<file path="config.mk">
export PLATFORM = asap7
export DESIGN_NAME = memory_access_stage_flat
export DESIGN_NICKNAME = d
export VERILOG_FILES = /design/src/rtl/memory_access_stage_if.sv /design/src/rtl/memory_access_stage.sv /design/src/flat_wrapper.sv
export SDC_FILE = /design/constraint.sdc
export NUM_CORES = 1
export LEC_CHECK = 0
export BUFFER_PORTS_ARGS = -buffer_cell BUFx3_ASAP7_75t_R
export CORE_MARGIN = 1
export CORE_UTILIZATION = 40
export CORNER = BC
export DETAILED_ROUTE_END_ITERATION = 16
export HOLD_SLACK_MARGIN = 3.0
export PLACE_DENSITY_LB_ADDON = 0.12
export SYNTH_ARGS = -nofsm -noshare
export SYNTH_HDL_FRONTEND = slang
export SYNTH_SLANG_ARGS = --single-unit
</file>
<file path="constraint.sdc">
# times in ps, capacitances in fF
create_clock -name clk_i -period 550 [get_ports clk_i]
set_input_delay 165 -clock clk_i [delete_from_list [all_inputs] [get_ports clk_i]]
set_output_delay 165 -clock clk_i [all_outputs]
set_load 5 [all_outputs]
</file>
<file path="src/rtl/memory_access_stage_if.sv">
// Data-memory request/acknowledge bus between the memory stage and the data memory.
interface memory_access_stage_if #(
    parameter int unsigned WORD = 32
);
    logic            dmem_req_o;
    logic            dmem_we_o;
    logic [WORD-1:0] dmem_addr_o;
    logic [3:0]      dmem_be_o;
    logic [WORD-1:0] dmem_wdata_o;
    logic [WORD-1:0] dmem_rdata_i;
    logic            dmem_ack_i;

    modport master (
        output dmem_req_o,
        output dmem_we_o,
        output dmem_addr_o,
        output dmem_be_o,
        output dmem_wdata_o,
        input  dmem_rdata_i,
        input  dmem_ack_i
    );

    modport slave (
        input  dmem_req_o,
        input  dmem_we_o,
        input  dmem_addr_o,
        input  dmem_be_o,
        input  dmem_wdata_o,
        output dmem_rdata_i,
        output dmem_ack_i
    );
endinterface

</file>
<file path="src/rtl/memory_access_stage.sv">
// Pipeline memory stage: issues loads/stores over a req/ack bus, stalls upstream while
// an access is outstanding, and presents aligned/extended writeback data to MEM/WB.
module memory_access_stage #(
    parameter int unsigned WORD       = 32,
    parameter int unsigned ADDR_WIDTH = 4
) (
    input  logic                  clk_i,
    input  logic                  reset_n_i,
    input  logic                  is_valid_i,
    input  logic                  mem_read_en_i,
    input  logic                  mem_write_en_i,
    input  logic [1:0]            mem_size_i,
    input  logic                  mem_sign_ext_i,
    input  logic                  reg_file_write_en_i,
    input  logic [ADDR_WIDTH-1:0] reg_dest_addr_i,
    input  logic [WORD-1:0]       alu_result_i,
    input  logic [WORD-1:0]       reg_2_data_i,
    output logic                  stall_o,
    memory_access_stage_if.master dmem,
    output logic                  wb_valid_o,
    output logic                  wb_reg_write_en_o,
    output logic [ADDR_WIDTH-1:0] wb_reg_dest_addr_o,
    output logic [WORD-1:0]       wb_data_o,
    output logic                  misalign_fault_o
);

    localparam int unsigned BE_W    = 4;
    localparam int unsigned SHIFT_W = 5;

    localparam logic [0:0] IDLE = 1'b0;
    localparam logic [0:0] BUSY = 1'b1;

    localparam logic [1:0] SIZE_BYTE = 2'b00;
    localparam logic [1:0] SIZE_HALF = 2'b01;

    typedef struct packed {
        logic [WORD-1:0]       addr;
        logic [1:0]            size;
        logic                  sign_ext;
        logic                  we;
        logic [ADDR_WIDTH-1:0] dest;
        logic                  reg_we;
        logic [BE_W-1:0]       be;
        logic [WORD-1:0]       wdata;
    } mem_req_t;

    logic [0:0]            state_q, state_d;
    mem_req_t              req_q, req_d;
    logic                  wb_valid_q, wb_valid_d;
    logic                  wb_we_q, wb_we_d;
    logic [ADDR_WIDTH-1:0] wb_dest_q, wb_dest_d;
    logic [WORD-1:0]       wb_data_q, wb_data_d;
    logic                  fault_q, fault_d;

    logic                  mem_op_c;
    logic                  aligned_c;
    logic                  stall_c;
    logic                  busy_c;
    logic [BE_W-1:0]       st_be_c;
    logic [WORD-1:0]       st_wdata_c;
    logic [WORD-1:0]       ld_shift_c;
    logic [WORD-1:0]       ld_data_c;

    assign mem_op_c = is_valid_i & (mem_read_en_i | mem_write_en_i);

    // Alignment check; reserved size behaves as word
    always_comb begin
        aligned_c = 1'b1;
        case (mem_size_i)
            SIZE_BYTE: aligned_c = 1'b1;
            SIZE_HALF: aligned_c = ~alu_result_i[0];
            default:   aligned_c = (alu_result_i[1:0] == 2'b00);
        endcase
    end

    // Store byte-lane enables and replicated write data, computed at capture time
    always_comb begin
        st_be_c    = 4'b1111;
        st_wdata_c = reg_2_data_i;
        case (mem_size_i)
            SIZE_BYTE: begin
                st_be_c    = BE_W'(4'b0001 << alu_result_i[1:0]);
                st_wdata_c = {4{reg_2_data_i[7:0]}};
            end
            SIZE_HALF: begin
                st_be_c    = BE_W'(4'b0011 << alu_result_i[1:0]);
                st_wdata_c = {2{reg_2_data_i[15:0]}};
            end
            default: begin
                st_be_c    = 4'b1111;
                st_wdata_c = reg_2_data_i;
            end
        endcase
    end

    // Load lane extraction and extension from the captured offset/size/sign
    always_comb begin
        ld_shift_c = dmem.dmem_rdata_i >> SHIFT_W'({req_q.addr[1:0], 3'b000});
        ld_data_c  = dmem.dmem_rdata_i;
        case (req_q.size)
            SIZE_BYTE: ld_data_c = {{(WORD-8){req_q.sign_ext & ld_shift_c[7]}}, ld_shift_c[7:0]};
            SIZE_HALF: ld_data_c = {{(WORD-16){req_q.sign_ext & ld_shift_c[15]}}, ld_shift_c[15:0]};
            default:   ld_data_c = dmem.dmem_rdata_i;
        endcase
    end

    always_ff @(posedge clk_i or negedge reset_n_i) begin
        if (!reset_n_i) begin
            state_q    <= IDLE;
            req_q      <= '0;
            wb_valid_q <= 1'b0;
            wb_we_q    <= 1'b0;
            wb_dest_q  <= '0;
            wb_data_q  <= '0;
            fault_q    <= 1'b0;
        end else begin
            state_q    <= state_d;
            req_q      <= req_d;
            wb_valid_q <= wb_valid_d;
            wb_we_q    <= wb_we_d;
            wb_dest_q  <= wb_dest_d;
            wb_data_q  <= wb_data_d;
            fault_q    <= fault_d;
        end
    end

    always_comb begin
        state_d    = state_q;
        req_d      = req_q;
        wb_valid_d = 1'b0;
        wb_we_d    = 1'b0;
        wb_dest_d  = wb_dest_q;
        wb_data_d  = wb_data_q;
        fault_d    = 1'b0;
        stall_c    = 1'b0;
        case (state_q)
            IDLE: begin
                if (mem_op_c) begin
                    if (aligned_c) begin
                        stall_c        = 1'b1;
                        state_d        = BUSY;
                        req_d.addr     = alu_result_i;
                        req_d.size     = mem_size_i;
                        req_d.sign_ext = mem_sign_ext_i;
                        req_d.we       = mem_write_en_i;
                        req_d.dest     = reg_dest_addr_i;
                        req_d.reg_we   = reg_file_write_en_i;
                        req_d.be       = st_be_c;
                        req_d.wdata    = st_wdata_c;
                    end else begin
                        fault_d = 1'b1;
                    end
                end else begin
                    wb_valid_d = is_valid_i;
                    wb_we_d    = reg_file_write_en_i & is_valid_i;
                    wb_dest_d  = reg_dest_addr_i;
                    wb_data_d  = alu_result_i;
                end
            end
            BUSY: begin
                stall_c = ~dmem.dmem_ack_i;
                if (dmem.dmem_ack_i) begin
                    state_d    = IDLE;
                    wb_valid_d = 1'b1;
                    wb_we_d    = req_q.reg_we & ~req_q.we;
                    wb_dest_d  = req_q.dest;
                    wb_data_d  = req_q.we ? '0 : ld_data_c;
                end
            end
            default: state_d = IDLE;
        endcase
    end

    // Bus outputs come straight from the captured request, so they hold until ack
    assign busy_c             = (state_q == BUSY);
    assign dmem.dmem_req_o    = busy_c;
    assign dmem.dmem_we_o     = busy_c & req_q.we;
    assign dmem.dmem_addr_o   = busy_c ? {req_q.addr[WORD-1:2], 2'b00} : '0;
    assign dmem.dmem_be_o     = busy_c ? req_q.be : '0;
    assign dmem.dmem_wdata_o  = busy_c ? req_q.wdata : '0;

    // Held-upstream inputs must not raise stall while reset is asserted
    assign stall_o            = reset_n_i & stall_c;
    assign wb_valid_o         = wb_valid_q;
    assign wb_reg_write_en_o  = wb_we_q;
    assign wb_reg_dest_addr_o = wb_dest_q;
    assign wb_data_o          = wb_data_q;
    assign misalign_fault_o   = fault_q;

endmodule

</file>
<file path="src/flat_wrapper.sv">
// flat-port wrapper written by rule: the top's interface ports become plain ports
module memory_access_stage_flat 
#(
    parameter int unsigned WORD       = 32,
    parameter int unsigned ADDR_WIDTH = 4
)
  (clk_i, reset_n_i, is_valid_i, mem_read_en_i, mem_write_en_i, mem_size_i, mem_sign_ext_i, reg_file_write_en_i, reg_dest_addr_i, alu_result_i, reg_2_data_i, stall_o, wb_valid_o, wb_reg_write_en_o, wb_reg_dest_addr_o, wb_data_o, misalign_fault_o, dmem_dmem_req_o, dmem_dmem_we_o, dmem_dmem_addr_o, dmem_dmem_be_o, dmem_dmem_wdata_o, dmem_dmem_rdata_i, dmem_dmem_ack_i);
  memory_access_stage_if #(.WORD(WORD)) dmem_i ();
  input  logic clk_i;
  input  logic reset_n_i;
  input  logic is_valid_i;
  input  logic mem_read_en_i;
  input  logic mem_write_en_i;
  input  logic [1:0] mem_size_i;
  input  logic mem_sign_ext_i;
  input  logic reg_file_write_en_i;
  input  logic [ADDR_WIDTH-1:0] reg_dest_addr_i;
  input  logic [WORD-1:0] alu_result_i;
  input  logic [WORD-1:0] reg_2_data_i;
  output logic stall_o;
  output logic wb_valid_o;
  output logic wb_reg_write_en_o;
  output logic [ADDR_WIDTH-1:0] wb_reg_dest_addr_o;
  output logic [WORD-1:0] wb_data_o;
  output logic misalign_fault_o;
  output wire logic [$bits(dmem_i.dmem_req_o)-1:0] dmem_dmem_req_o;
  output wire logic [$bits(dmem_i.dmem_we_o)-1:0] dmem_dmem_we_o;
  output wire logic [$bits(dmem_i.dmem_addr_o)-1:0] dmem_dmem_addr_o;
  output wire logic [$bits(dmem_i.dmem_be_o)-1:0] dmem_dmem_be_o;
  output wire logic [$bits(dmem_i.dmem_wdata_o)-1:0] dmem_dmem_wdata_o;
  input wire logic [$bits(dmem_i.dmem_rdata_i)-1:0] dmem_dmem_rdata_i;
  input wire logic [$bits(dmem_i.dmem_ack_i)-1:0] dmem_dmem_ack_i;
  assign dmem_dmem_req_o = dmem_i.dmem_req_o;
  assign dmem_dmem_we_o = dmem_i.dmem_we_o;
  assign dmem_dmem_addr_o = dmem_i.dmem_addr_o;
  assign dmem_dmem_be_o = dmem_i.dmem_be_o;
  assign dmem_dmem_wdata_o = dmem_i.dmem_wdata_o;
  assign dmem_i.dmem_rdata_i = dmem_dmem_rdata_i;
  assign dmem_i.dmem_ack_i = dmem_dmem_ack_i;
  memory_access_stage #(.WORD(WORD), .ADDR_WIDTH(ADDR_WIDTH)) u_core (.clk_i(clk_i), .reset_n_i(reset_n_i), .is_valid_i(is_valid_i), .mem_read_en_i(mem_read_en_i), .mem_write_en_i(mem_write_en_i), .mem_size_i(mem_size_i), .mem_sign_ext_i(mem_sign_ext_i), .reg_file_write_en_i(reg_file_write_en_i), .reg_dest_addr_i(reg_dest_addr_i), .alu_result_i(alu_result_i), .reg_2_data_i(reg_2_data_i), .stall_o(stall_o), .dmem(dmem_i), .wb_valid_o(wb_valid_o), .wb_reg_write_en_o(wb_reg_write_en_o), .wb_reg_dest_addr_o(wb_reg_dest_addr_o), .wb_data_o(wb_data_o), .misalign_fault_o(misalign_fault_o));
endmodule
</file>
Word level (Yosys, flattened, before mapping)
Cells that the tools add are included.

Flip-flop bits (word level): 117. Bits of input ports: 110. Output and inout port bits: 110. Word-level logic and storage cells: 66.

Equal/unequal tests: 4. Shift operators: 3. Muxes and demuxes: 28. Bitwise logic cells: 12. Reduce and logical (&&, ||, !) cells: 5.

Operator list (count): one-hot mux 32 bit (2 select lines) (3); 2-to-1 mux 32 bit (5); right shift 32 x 5 -> 16 bit (1); one-hot mux 4 bit (2 select lines) (2); 2-to-1 mux 4 bit (3); 2-to-1 mux 1 bit (10); one-hot mux 1 bit (2 select lines) (5); AND 1 bit (7); zero test 2 bit (3); equality test 2 x 1 -> 1 bit (second input constant) (2); != test 2 bit (second input constant) (2); NOT 1 bit (4); << shifter 1 x 2 -> 4 bit (first input constant) (1); << shifter 2 x 2 -> 4 bit (first input constant) (1); AND reduction 3 bit (1); AND reduction 2 bit (1); OR 1 bit (1).

Longest topological paths before layout
Gate-level depths: netlist (run 1).

Depth after elaboration: 6. Mapped depth: 9. Depth with buffers taken out: 5.

Least setup slack after synthesis (run 1)
OpenSTA, ideal clock, no wires.

Path type: input to output. Start: in alu_result_i[0]. End: out stall_o. Arrival time: 293.0 ps. Data required time: 385.0 ps. Slack: 92.0 ps. Cell stages on the path: 7. Buffers on the path: 3. Cells stage by stage: BUFx2 NAND2x1 AND3x1 BUFx6f BUFx12f OR2x2 AND2x2.

Word-level cells in the longest chain between the ends: 6. Elaborated cells on any way between the ends: 7. Those cells by class: mux: 4; bitwise: 2; reduce/logical: 1.

RTL lines: from (decl) (line flat_wrapper.sv:18) `input logic [WORD-1:0] alu_result_i;`; zero test 2 bit or NOT 1 bit (tied branches) (line memory_access_stage.sv:72, memory_access_stage.sv:71); one-hot mux 1 bit (2 select lines) (*) (line memory_access_stage.sv:69) `case (mem_size_i)`; 2-to-1 mux 1 bit (*) (line memory_access_stage.sv:139) `if (aligned_c) begin`; 2-to-1 mux 1 bit (*) (line memory_access_stage.sv:138) `if (mem_op_c) begin`; one-hot mux 1 bit (2 select lines) (*) (line memory_access_stage.sv:136) `case (state_q)`; named net u_core.stall_c (line memory_access_stage.sv:57) `logic stall_c;`; AND 1 bit (*) (line memory_access_stage.sv:183) `assign stall_o = reset_n_i & stall_c;`; to (decl) (line flat_wrapper.sv:20) `output logic stall_o;`.

Mark *: on every way through the listed nets, which the timed path passes. The rest lies on a longest branch.

Worst setup path in the final report (run 1)
Start: in mem_size_i[0]. End: out stall_o.

Word-level cells in the longest chain between the ends: 6. Elaborated cells on any way between the ends: 7. Those cells by class: eq/ne: 1; mux: 4; bitwise: 1; reduce/logical: 1.

RTL lines: from (decl) (line flat_wrapper.sv:14) `input logic [1:0] mem_size_i;`; equality test 2 x 1 -> 1 bit or zero test 2 bit (tied branches) (line memory_access_stage.sv:69); one-hot mux 1 bit (2 select lines) (*) (line memory_access_stage.sv:69); 2-to-1 mux 1 bit (*) (line memory_access_stage.sv:139); 2-to-1 mux 1 bit (*) (line memory_access_stage.sv:138); one-hot mux 1 bit (2 select lines) (*) (line memory_access_stage.sv:136); named net u_core.stall_c (line memory_access_stage.sv:57); AND 1 bit (*) (line memory_access_stage.sv:183).

Marked as above.

==> run_results.csv, run 1 <==
group,metric,value,unit
drt,first_pass_iters,4,
finish,insertedDiodeCount,0,
finish,fin_nets,1121,
timing,hold_viol,0,
timing,clock.fmax,2.165,GHz
timing,tightest_slew,195.7,ps
drt,avgViaCountPerCell,7.096,
power,switching_power,493.0,uW
finish,layout_common_cells,"222 x BUFx3, 117 x DFFASRHQNx1, 117 x TIEHIx1",
critical_path,required,385,ps
yosys,synthSimpleGateAreaFrac,18.11,%
global_route,grt_pass1_wl,4092,um
drt,avgRoutedWirePerCell,2.389,um
place,placed_cells,1108,
clocking,cts_tree,"done",
die,dieHeight,17.88,um
yosys,synthAdderAreaFrac,0,%
drt,vias,8090,
global_route,grt_pass1_vias,7348,
clocking,root_buffer,"BUFx4",
yosys,ys_seq_area_share,43.96,%
run,maxCapViolCount,0,
die,die_x,17.88,um
place,port_buffers,217,
drt,drc,0,
drt,drt_first_iter_violations,193,
power,p_seq_share,34.8,%
yosys,ys_top_cells_by_area,"DFFASRHQNx1 44%, NOR2x1 9.9%, AO21x1 7.3%",
status,status,"finished clean",
global_route,grt_max_degree,118,
clocking,clk_latency,62,ps
place,routabilityCongestion,0.5585,
power,power_frac_comb,37.8,%
critical_path,rr_startpoint,"u_core.dmem.dmem_req_o$_DFF_PN0_",
critical_path,cp_max_fo,22,
timing,slew_headroom,38.86,%
yosys,synth_cell_types,30,
finish,drive_above_1_share,34.96,%
worst_hold_path,hold_start,"u_core.wb_reg_dest_addr_o[0]$_DFFE_PN0P_",
finish,final_util,52.01,%
timing,period_share,83.99,%
power,powerDensity,10410,nW/um^2
die,die-area,319.7,um^2
timing,grt_setup_unrepaired,"no",
yosys,ys_warn_count,1,
die,rows,58,
critical_path,r2r_end,"u_core.req_q[21]$_DFFE_PN0P_",
critical_path,crit_start,"mem_size_i[0]",
yosys,synth_top_cell_by_area,"DFFASRHQNx1",
die,ios,220,
place,hpwl,1989,um
yosys,synth_xor_area_share,0,%
yosys,netlist_instances,709,
die,initial_core_util,40.72,%
clocking,clk_path_buf_depth,2,
critical_path,critical_path_class,"in2out",
timing,tns,0,ps
finish,layout_commonest_cell,"BUFx3",
power,internal-power,847.8,uW
yosys,synth_comb_area_leader,"compound AO/OA/AOI/OAI gates",
critical_path,r2r.worst_path.cells,6,
timing,setup_viol,0,
global_route,grt_overflow,0,
clocking,ctsHoldBuffers,0,
yosys,synth_compound_area_share,28.93,%
timing,min_period,462.0,ps
yosys,syn_area,100.9,um^2
power,clkPwrFrac,27.4,%
power,switching_share,36.77,%
critical_path,r2r_setup_slack,238,ps
die,core,247.8,um^2
timing,slew_viol_final,0,
clocking,post-cts-setup-buffer-count,0,
worst_hold_path,min_path_cells,1,
power,vdd_drop_max,3.446,mV
worst_hold_path,hold_class,"reg2reg",
finish,area_delta_synth_final,27.72,%
yosys,syn_area_per_cell,0.1423,um^2
power,leakagePower,0.06189,uW
clocking,htree_levels,4,
drt,postRouteWirelength,2724,um
yosys,synth_seq_cells,117,
critical_path,critical_path.startpoint_type,"input port",
clocking,cts.sinks,117,
global_route,grt_use_total,10.19,%
worst_hold_path,whs_endpoint,"u_core.wb_reg_dest_addr_o[0]$_DFFE_PN0P_",
clocking,cts_resized,0,
critical_path,endpoint_kind,"output port",
clocking,clk_pin_slew_worst_paths,11,ps
finish,final_cells,1140,
timing,skew,3.305,ps
yosys,synth_top_area_share,43.96,%
critical_path,worstPathArrival,297,ps
drt,postRouteAntennaNets,0,
clocking,cts_buffers,17,
## stage by stage
step | setup slack (ps) | total power (uW) | hold slack [ps] | area (um^2)
2_1_floorplan | 91.96 | 840.7 | 38.04 | 106.0
3_3_place_gp | 90.18 | 977.1 | 39.34 | 123.8
3_5_place_dp | 88.94 | 978.8 | 39.53 | 123.8
4_1_cts | 89.16 | 1346 | 39.78 | 128.9
5_1_grt | 83.51 | 1381 | 40.50 | 128.9
6_report | 88.04 | 1341 | 39.73 | 128.9
## critical path: stages
cell	delay (ps)
BUFx3	24
NAND2x1	26
AND3x2	26
OR2x2	18
AND2x2	15
BUFx3	16
## cells by family (layout without fill, tap and decap cells)
| logic type | count (synthesis) | after routing |
|---|---|---|
| compound gates | 240 | 240 |
| flops | 117 | 117 |
| simple gates | 207 | 207 |
| other cells | 2 | 119 |
| buf+inv | 143 | 341 |
## sequential cells by signal (all words and copies together) (netlist names)
| signal | cells |
|---|---|
| u_core.wb_reg_write_en_o | 1 |
| u_core.wb_reg_dest_addr_o | 4 |
| u_core.misalign_fault_o | 1 |
| u_core.req_q | 77 |
| u_core.wb_data_o | 32 |
| u_core.wb_valid_o | 1 |
| u_core.dmem.dmem_req_o | 1 |
## area by class of cell
cell class / count / area, um^2
repair buffers: 224 / 19.71
multi-input cells: 447 / 47.47
clock buffers: 22 / 4.155
inverters: 85 / 3.718
fillers: 1462 / 118.9
well taps: 116 / 3.383
tie cells: 119 / 5.205
clock inverters: 10 / 0.8602
flip-flops and latches: 117 / 44.35
## worst max path at each step
stage	slack [ps]	end
CTS	89	stall_o
finish	88	stall_o
detailed placement	89	stall_o
global route	84	stall_o
floorplan	92	stall_o
global placement	90	stall_o
## routing by layer
layer	global-route usage, %	wire length (um)	up-vias	share of wire, %
M1	-	-	2916	-
M2	23.19	1009	4504	37
M3	19.77	1290	544	47
M4	3.835	304	126	11
M5	3.385	119	0	4.4
M6	0	0	0	0
M7	0	0	-	0
## power groups by stage
stage                     Sequential [uW]  Clock [uW]  Combinational, uW
after CTS                             467         371                508
final                                 467         367                507
after floorplan                       455           0                386
after global placement                472           0                505
after global routing                  472         381                528
after detailed placement              472           0                507
## Yosys cell counts, drive strengths merged
cell / n
AND2: 26
AND3: 20
AND4: 2
AO21: 84
AO211: 7
AO221: 37
AO32: 3
AOI21: 23
AOI211: 6
AOI221: 12
BUF: 58
DFFASRHQN: 117
INV: 85
NAND2: 33
NOR2: 114
NOR3: 1
OA21: 15
OA211: 32
OA22: 16
OA31: 1
OAI21: 4
OR2: 4
OR3: 7
TIEHI: 1
TIELO: 1
(Power assumes the default switching activity.)
==> inputs of run 2 (changes only) <==
==> constraint.sdc (replaced) <==
# times in ps, capacitances in fF
create_clock -name clk_i -period 384 [get_ports clk_i]
set_input_delay 115.2 -clock clk_i [delete_from_list [all_inputs] [get_ports clk_i]]
set_output_delay 115.2 -clock clk_i [all_outputs]
set_load 5 [all_outputs]
==> run_results.csv, run 2 (synthesis results as in run 1) <==
group,metric,value,unit
power,vdd_drop_max,3.959,mV
finish,fillers,1379,
die,initial_core_util,40.72,%
drt,drt_first_iter_violations,246,
timing,tns,0,ps
critical_path,worstPathCellList,"BUFx3, NOR2x1, BUFx3",
die,rows,58,
critical_path,endpoint_kind,"output port",
global_route,grt_overflow,0,
timing,hold_viol,0,
worst_hold_path,whs_endpoint,"u_core.req_q[32]$_DFFE_PN0P_",
finish,largest-register,"u_core.req_q",
clocking,cts_buffers,17,
die,die_x,17.88,um
clocking,cts_tree,"done",
finish,insertedDiodeCount,0,
timing,tightest_slew,324.6,ps
run,maxCapViolCount,0,
critical_path,r2r.worst_path.cells,5,
finish,final_cells,1149,
critical_path,slowest_stage,"DFFASRHQNx1",
drt,avgViaCountPerCell,6.987,
finish,drive_above_1_share,35.53,%
status,status,"finished, violations left",
finish,final_util,52.62,%
place,routabilityCongestion,0.5616,
critical_path,critical_path.startpoint_type,"flip-flop",
timing,clock.fmax,2.876,GHz
drt,postRouteWirelength,2682,um
status,violations,"max-slew violations",
clocking,clk_path_buf_depth,2,
clocking,cts_resized,0,
timing,slew_viol_final,22,
worst_hold_path,hold_class,"reg2reg",
clocking,ctsHoldBuffers,0,
place,port_buffers,217,
drt,drc,0,
critical_path,cp_slowest_stage_delay,53,ps
drt,first_pass_iters,4,
global_route,grt_pass1_wl,4048,um
drt,avgRoutedWirePerCell,2.334,um
critical_path,r2r_setup_slack,101,ps
critical_path,cp_max_fo,37,
clocking,root_buffer,"BUFx4",
die,core,247.8,um^2
drt,vias,8028,
worst_hold_path,hold_start,"u_core.req_q[32]$_DFFE_PN0P_",
die,dieHeight,17.88,um
die,ios,220,
timing,skew,2.864,ps
place,hpwl,1961,um
power,leakagePower,0.06335,uW
clocking,clk_latency,61,ps
critical_path,cpMostUsedCell,"BUFx3",
timing,period_share,90.54,%
power,powerDensity,15200,nW/um^2
global_route,grt_max_degree,118,
timing,grt_setup_unrepaired,"no",
finish,layout_common_cells,"231 x BUFx3, 117 x DFFASRHQNx1, 117 x TIEHIx1",
timing,setup_viol,0,
finish,largest_reg_flops,77,
drt,postRouteAntennaNets,0,
finish,final_area,130.4,um^2
critical_path,r2r_end,"u_core.req_q[11]$_DFFE_PN0P_",
finish,layout_commonest_cell,"BUFx3",
clocking,clk_pin_slew_worst_paths,13,ps
critical_path,worstPathArrival,232,ps
finish,area_delta_synth_final,29.22,%
place,placed_cells,1118,
timing,slew_headroom,-1.443,%
global_route,grt_pass1_vias,7171,
critical_path,critical_path_class,"reg2out",
clocking,cts.sinks,117,
place,placed_area,124.8,um^2
global_route,grt_use_total,10.03,%
critical_path,rr_startpoint,"u_core.dmem.dmem_req_o$_DFF_PN0_",
timing,min_period,347.7,ps
worst_hold_path,min_path_cells,1,
clocking,post-cts-setup-buffer-count,0,
finish,fin_nets,1131,
critical_path,required,269,ps
die,die-area,319.7,um^2
clocking,htree_levels,4,
## run 2: cell count changes in the layout (fill, tap and decap cells not counted), sizes merged
cell and delta:
INV -6, BUF +15
## run 2: stage by stage
step / hold WS [ps] / total power, uW / setup slack [ps]
floorplan: 38.04 / 1204 / 25.56
global placement: 39.16 / 1405 / 41.93
detailed placement: 39.33 / 1406 / 41.17
CTS: 39.57 / 1988 / 39.40
global route: 40.08 / 2039 / 27.18
finish: 39.26 / 1982 / 36.31
## run 2: cell type report
cell class                      count  area (um^2)  share of cell area (%)
Multi-Input combinational cell    447        47.47                   36.41
Sequential cell                   117        44.35                   34.02
Timing Repair Buffer              234        20.65                   15.84
Tie cell                          119        5.205                   3.992
Clock inverter                      4       0.3353                  0.2572
Tap cell                          116        3.383                   2.595
Inverter                           85        3.718                   2.852
Clock buffer                       27        5.263                   4.037
## run 2: report_power, final
part	leakage [uW]	internal, uW	switching [uW]
combinational	0.0445	342	395
clock	0.00521	385	198
sequential	0.0136	564	98.2
total	0.0633	1290	691
## run 2: worst max-delay path by stage
stage	end	slack, ps	depth (start not counted)	from
after floorplan	stall_o	26	7	alu_result_i[0]
after global placement	stall_o	42	6	alu_result_i[0]
after detailed placement	stall_o	41	6	alu_result_i[0]
after CTS	dmem_dmem_req_o	39	3	u_core.dmem.dmem_req_o$_DFF_PN0_
after global routing	dmem_dmem_wdata_o[6]	27	3	u_core.dmem.dmem_req_o$_DFF_PN0_
final	dmem_dmem_wdata_o[6]	36	3	u_core.dmem.dmem_req_o$_DFF_PN0_
## run 2: per-layer routing
layer | up-vias | global-route usage [%] | wire length [um]
M7 | - | 0 | 0
M1 | 2935 | - | -
M4 | 125 | 4.078 | 326
M3 | 581 | 19.39 | 1259
M5 | 0 | 3.071 | 111
M6 | 0 | 0 | 0
M2 | 4387 | 22.86 | 983
## run 2: worst max-delay path, delay by kind of cell (launching register included)
family	cells	cell delay, ps
flip-flops	1	53
buffers and inverters	2	62
AND/OR/NAND/NOR	1	20
==> inputs of run 3 (changes only) <==
--- a/config.mk
+++ b/config.mk
@@ -11,7 +11,7 @@
 export CORNER = BC
 export DETAILED_ROUTE_END_ITERATION = 16
 export HOLD_SLACK_MARGIN = 3.0
-export PLACE_DENSITY_LB_ADDON = 0.12
+export PLACE_DENSITY = 0.64
 export SYNTH_ARGS = -nofsm -noshare
 export SYNTH_HDL_FRONTEND = slang
 export SYNTH_SLANG_ARGS = --single-unit
==> run_results.csv, run 3 (synthesis results as in run 1) <==
group,metric,value,unit
worst_hold_path,hold_class,"reg2reg",
drt,postRouteWirelength,2709,um
global_route,grt_pass1_vias,7385,
finish,layout_common_cells,"227 x BUFx3, 117 x DFFASRHQNx1, 117 x TIEHIx1",
critical_path,cp_top_family,"flip-flops",
critical_path,critical_path.startpoint_type,"flip-flop",
finish,insertedDiodeCount,0,
timing,slew_headroom,39.42,%
global_route,grt_max_degree,118,
drt,avgRoutedWirePerCell,2.360,um
clocking,clk_path_buf_depth,2,
clocking,clk_pin_slew_worst_paths,12,ps
drt,first_pass_iters,4,
die,initial_core_util,40.72,%
timing,period_share,92.69,%
finish,largest-register,"u_core.req_q",
critical_path,critical_path_class,"reg2out",
timing,hold_viol,0,
critical_path,slowest_stage,"DFFASRHQNx1",
die,die_x,17.88,um
timing,slew_viol_final,0,
status,status,"finished clean",
die,die-area,319.7,um^2
clocking,cts_resized,0,
critical_path,cp_max_fo,66,
clocking,cts_buffers,17,
power,leakagePower,0.06272,uW
timing,tightest_slew,193.9,ps
clocking,cts.sinks,117,
finish,drive_above_1_share,35.47,%
critical_path,crit_start,"u_core.dmem.dmem_req_o$_DFF_PN0_",
timing,grt_setup_unrepaired,"no",
power,powerDensity,14810,nW/um^2
drt,avgViaCountPerCell,6.987,
timing,tns,0,ps
die,ios,220,
clocking,post-cts-setup-buffer-count,0,
finish,fin_nets,1129,
finish,layout_commonest_cell,"BUFx3",
place,port_buffers,217,
critical_path,crit_cells,3,
clocking,cts_tree,"done",
global_route,grt_use_total,10.10,%
place,hpwl,1987,um
drt,vias,8021,
die,core,247.8,um^2
timing,setup_viol,0,
critical_path,cp_slowest_stage_delay,51,ps
critical_path,worstPathArrival,241,ps
finish,area_delta_synth_final,28.61,%
power,vdd_drop_max,4.600,mV
die,rows,58,
critical_path,r2r.worst_path.cells,5,
clocking,ctsHoldBuffers,0,
power,power,1922,uW
finish,fillers,1384,
global_route,grt_overflow,0,
place,routabilityCongestion,0.5538,
critical_path,crit_end,"dmem_dmem_addr_o[29]",
drt,drt_first_iter_violations,307,
timing,clock.fmax,2.809,GHz
critical_path,endpoint_kind,"output port",
drt,drc,0,
clocking,clk_latency,62,ps
clocking,htree_levels,4,
run,maxCapViolCount,0,
critical_path,worstPathCellList,"BUFx6f, NOR2x1, BUFx3",
clocking,root_buffer,"BUFx4",
timing,min_period,355.9,ps
critical_path,path_buf_inv,2,
critical_path,required,269,ps
drt,postRouteAntennaNets,0,
critical_path,r2r_setup_slack,97,ps
critical_path,r2r_end,"u_core.req_q[13]$_DFFE_PN0P_",
critical_path,rr_startpoint,"u_core.dmem.dmem_req_o$_DFF_PN0_",
global_route,grt_pass1_wl,4077,um
finish,largest_reg_flops,77,
timing,skew,3.764,ps
die,dieHeight,17.88,um
==> run 3: where the power goes <==
group	leakage [uW]	internal [uW]	switching, uW
Clock	0.00447	296	224
Sequential	0.0136	562	99.8
Combinational	0.0446	342	398
==> run 3: layout make-up <==
| type | count | area [um^2] | area share (%) |
|---|---|---|---|
| well taps | 116 | 3.383 | 2.607 |
| inverters | 85 | 3.718 | 2.865 |
| flip-flops and latches | 117 | 44.35 | 34.18 |
| repair buffers | 232 | 20.59 | 15.87 |
| tie cells | 119 | 5.205 | 4.011 |
| clock inverters | 13 | 1.166 | 0.8989 |
| multi-input cells | 447 | 47.57 | 36.66 |
| clock buffers | 19 | 3.776 | 2.910 |
==> run 3: routing by layer <==
metal / wire length, um / vias up / track usage, %
M7: 0 / - / 0
M6: 0 / 0 / 0
M5: 110 / 0 / 3.184
M4: 347 / 122 / 4.492
M3: 1205 / 550 / 18.52
M2: 1046 / 4417 / 23.83
M1: - / 2932 / -
==> run 3: how the worst min path moves through the flow <==
stage                                                   from                                       end  slack, ps  depth (start not counted)
finish              u_core.wb_reg_dest_addr_o[3]$_DFFE_PN0P_  u_core.wb_reg_dest_addr_o[3]$_DFFE_PN0P_         40                          1
detailed placement  u_core.wb_reg_dest_addr_o[2]$_DFFE_PN0P_  u_core.wb_reg_dest_addr_o[2]$_DFFE_PN0P_         40                          1
global placement    u_core.wb_reg_dest_addr_o[2]$_DFFE_PN0P_  u_core.wb_reg_dest_addr_o[2]$_DFFE_PN0P_         40                          1
floorplan           u_core.wb_reg_dest_addr_o[0]$_DFFE_PN0P_  u_core.wb_reg_dest_addr_o[0]$_DFFE_PN0P_         38                          1
CTS                             u_core.req_q[32]$_DFFE_PN0P_              u_core.req_q[32]$_DFFE_PN0P_         40                          1
global route        u_core.wb_reg_dest_addr_o[2]$_DFFE_PN0P_  u_core.wb_reg_dest_addr_o[2]$_DFFE_PN0P_         41                          1
==> run 3: stage by stage <==
stage / instance area, um^2 / util (%) / setup WS [ps] / hold WS (ps) / std cells
2_1_floorplan: 106.0 / - / 25.56 / 38.04 / 826
3_3_place_gp: 124.8 / 50.38 / 35.51 / 39.55 / 1116
3_5_place_dp: 124.8 / 50.38 / 34.21 / 39.58 / 1116
4_1_cts: 129.8 / 52.37 / 33.79 / 40.02 / 1148
5_1_grt: 129.8 / 52.37 / 25.86 / 40.92 / 1148
6_report: 129.8 / 52.37 / 28.05 / 39.90 / 1148
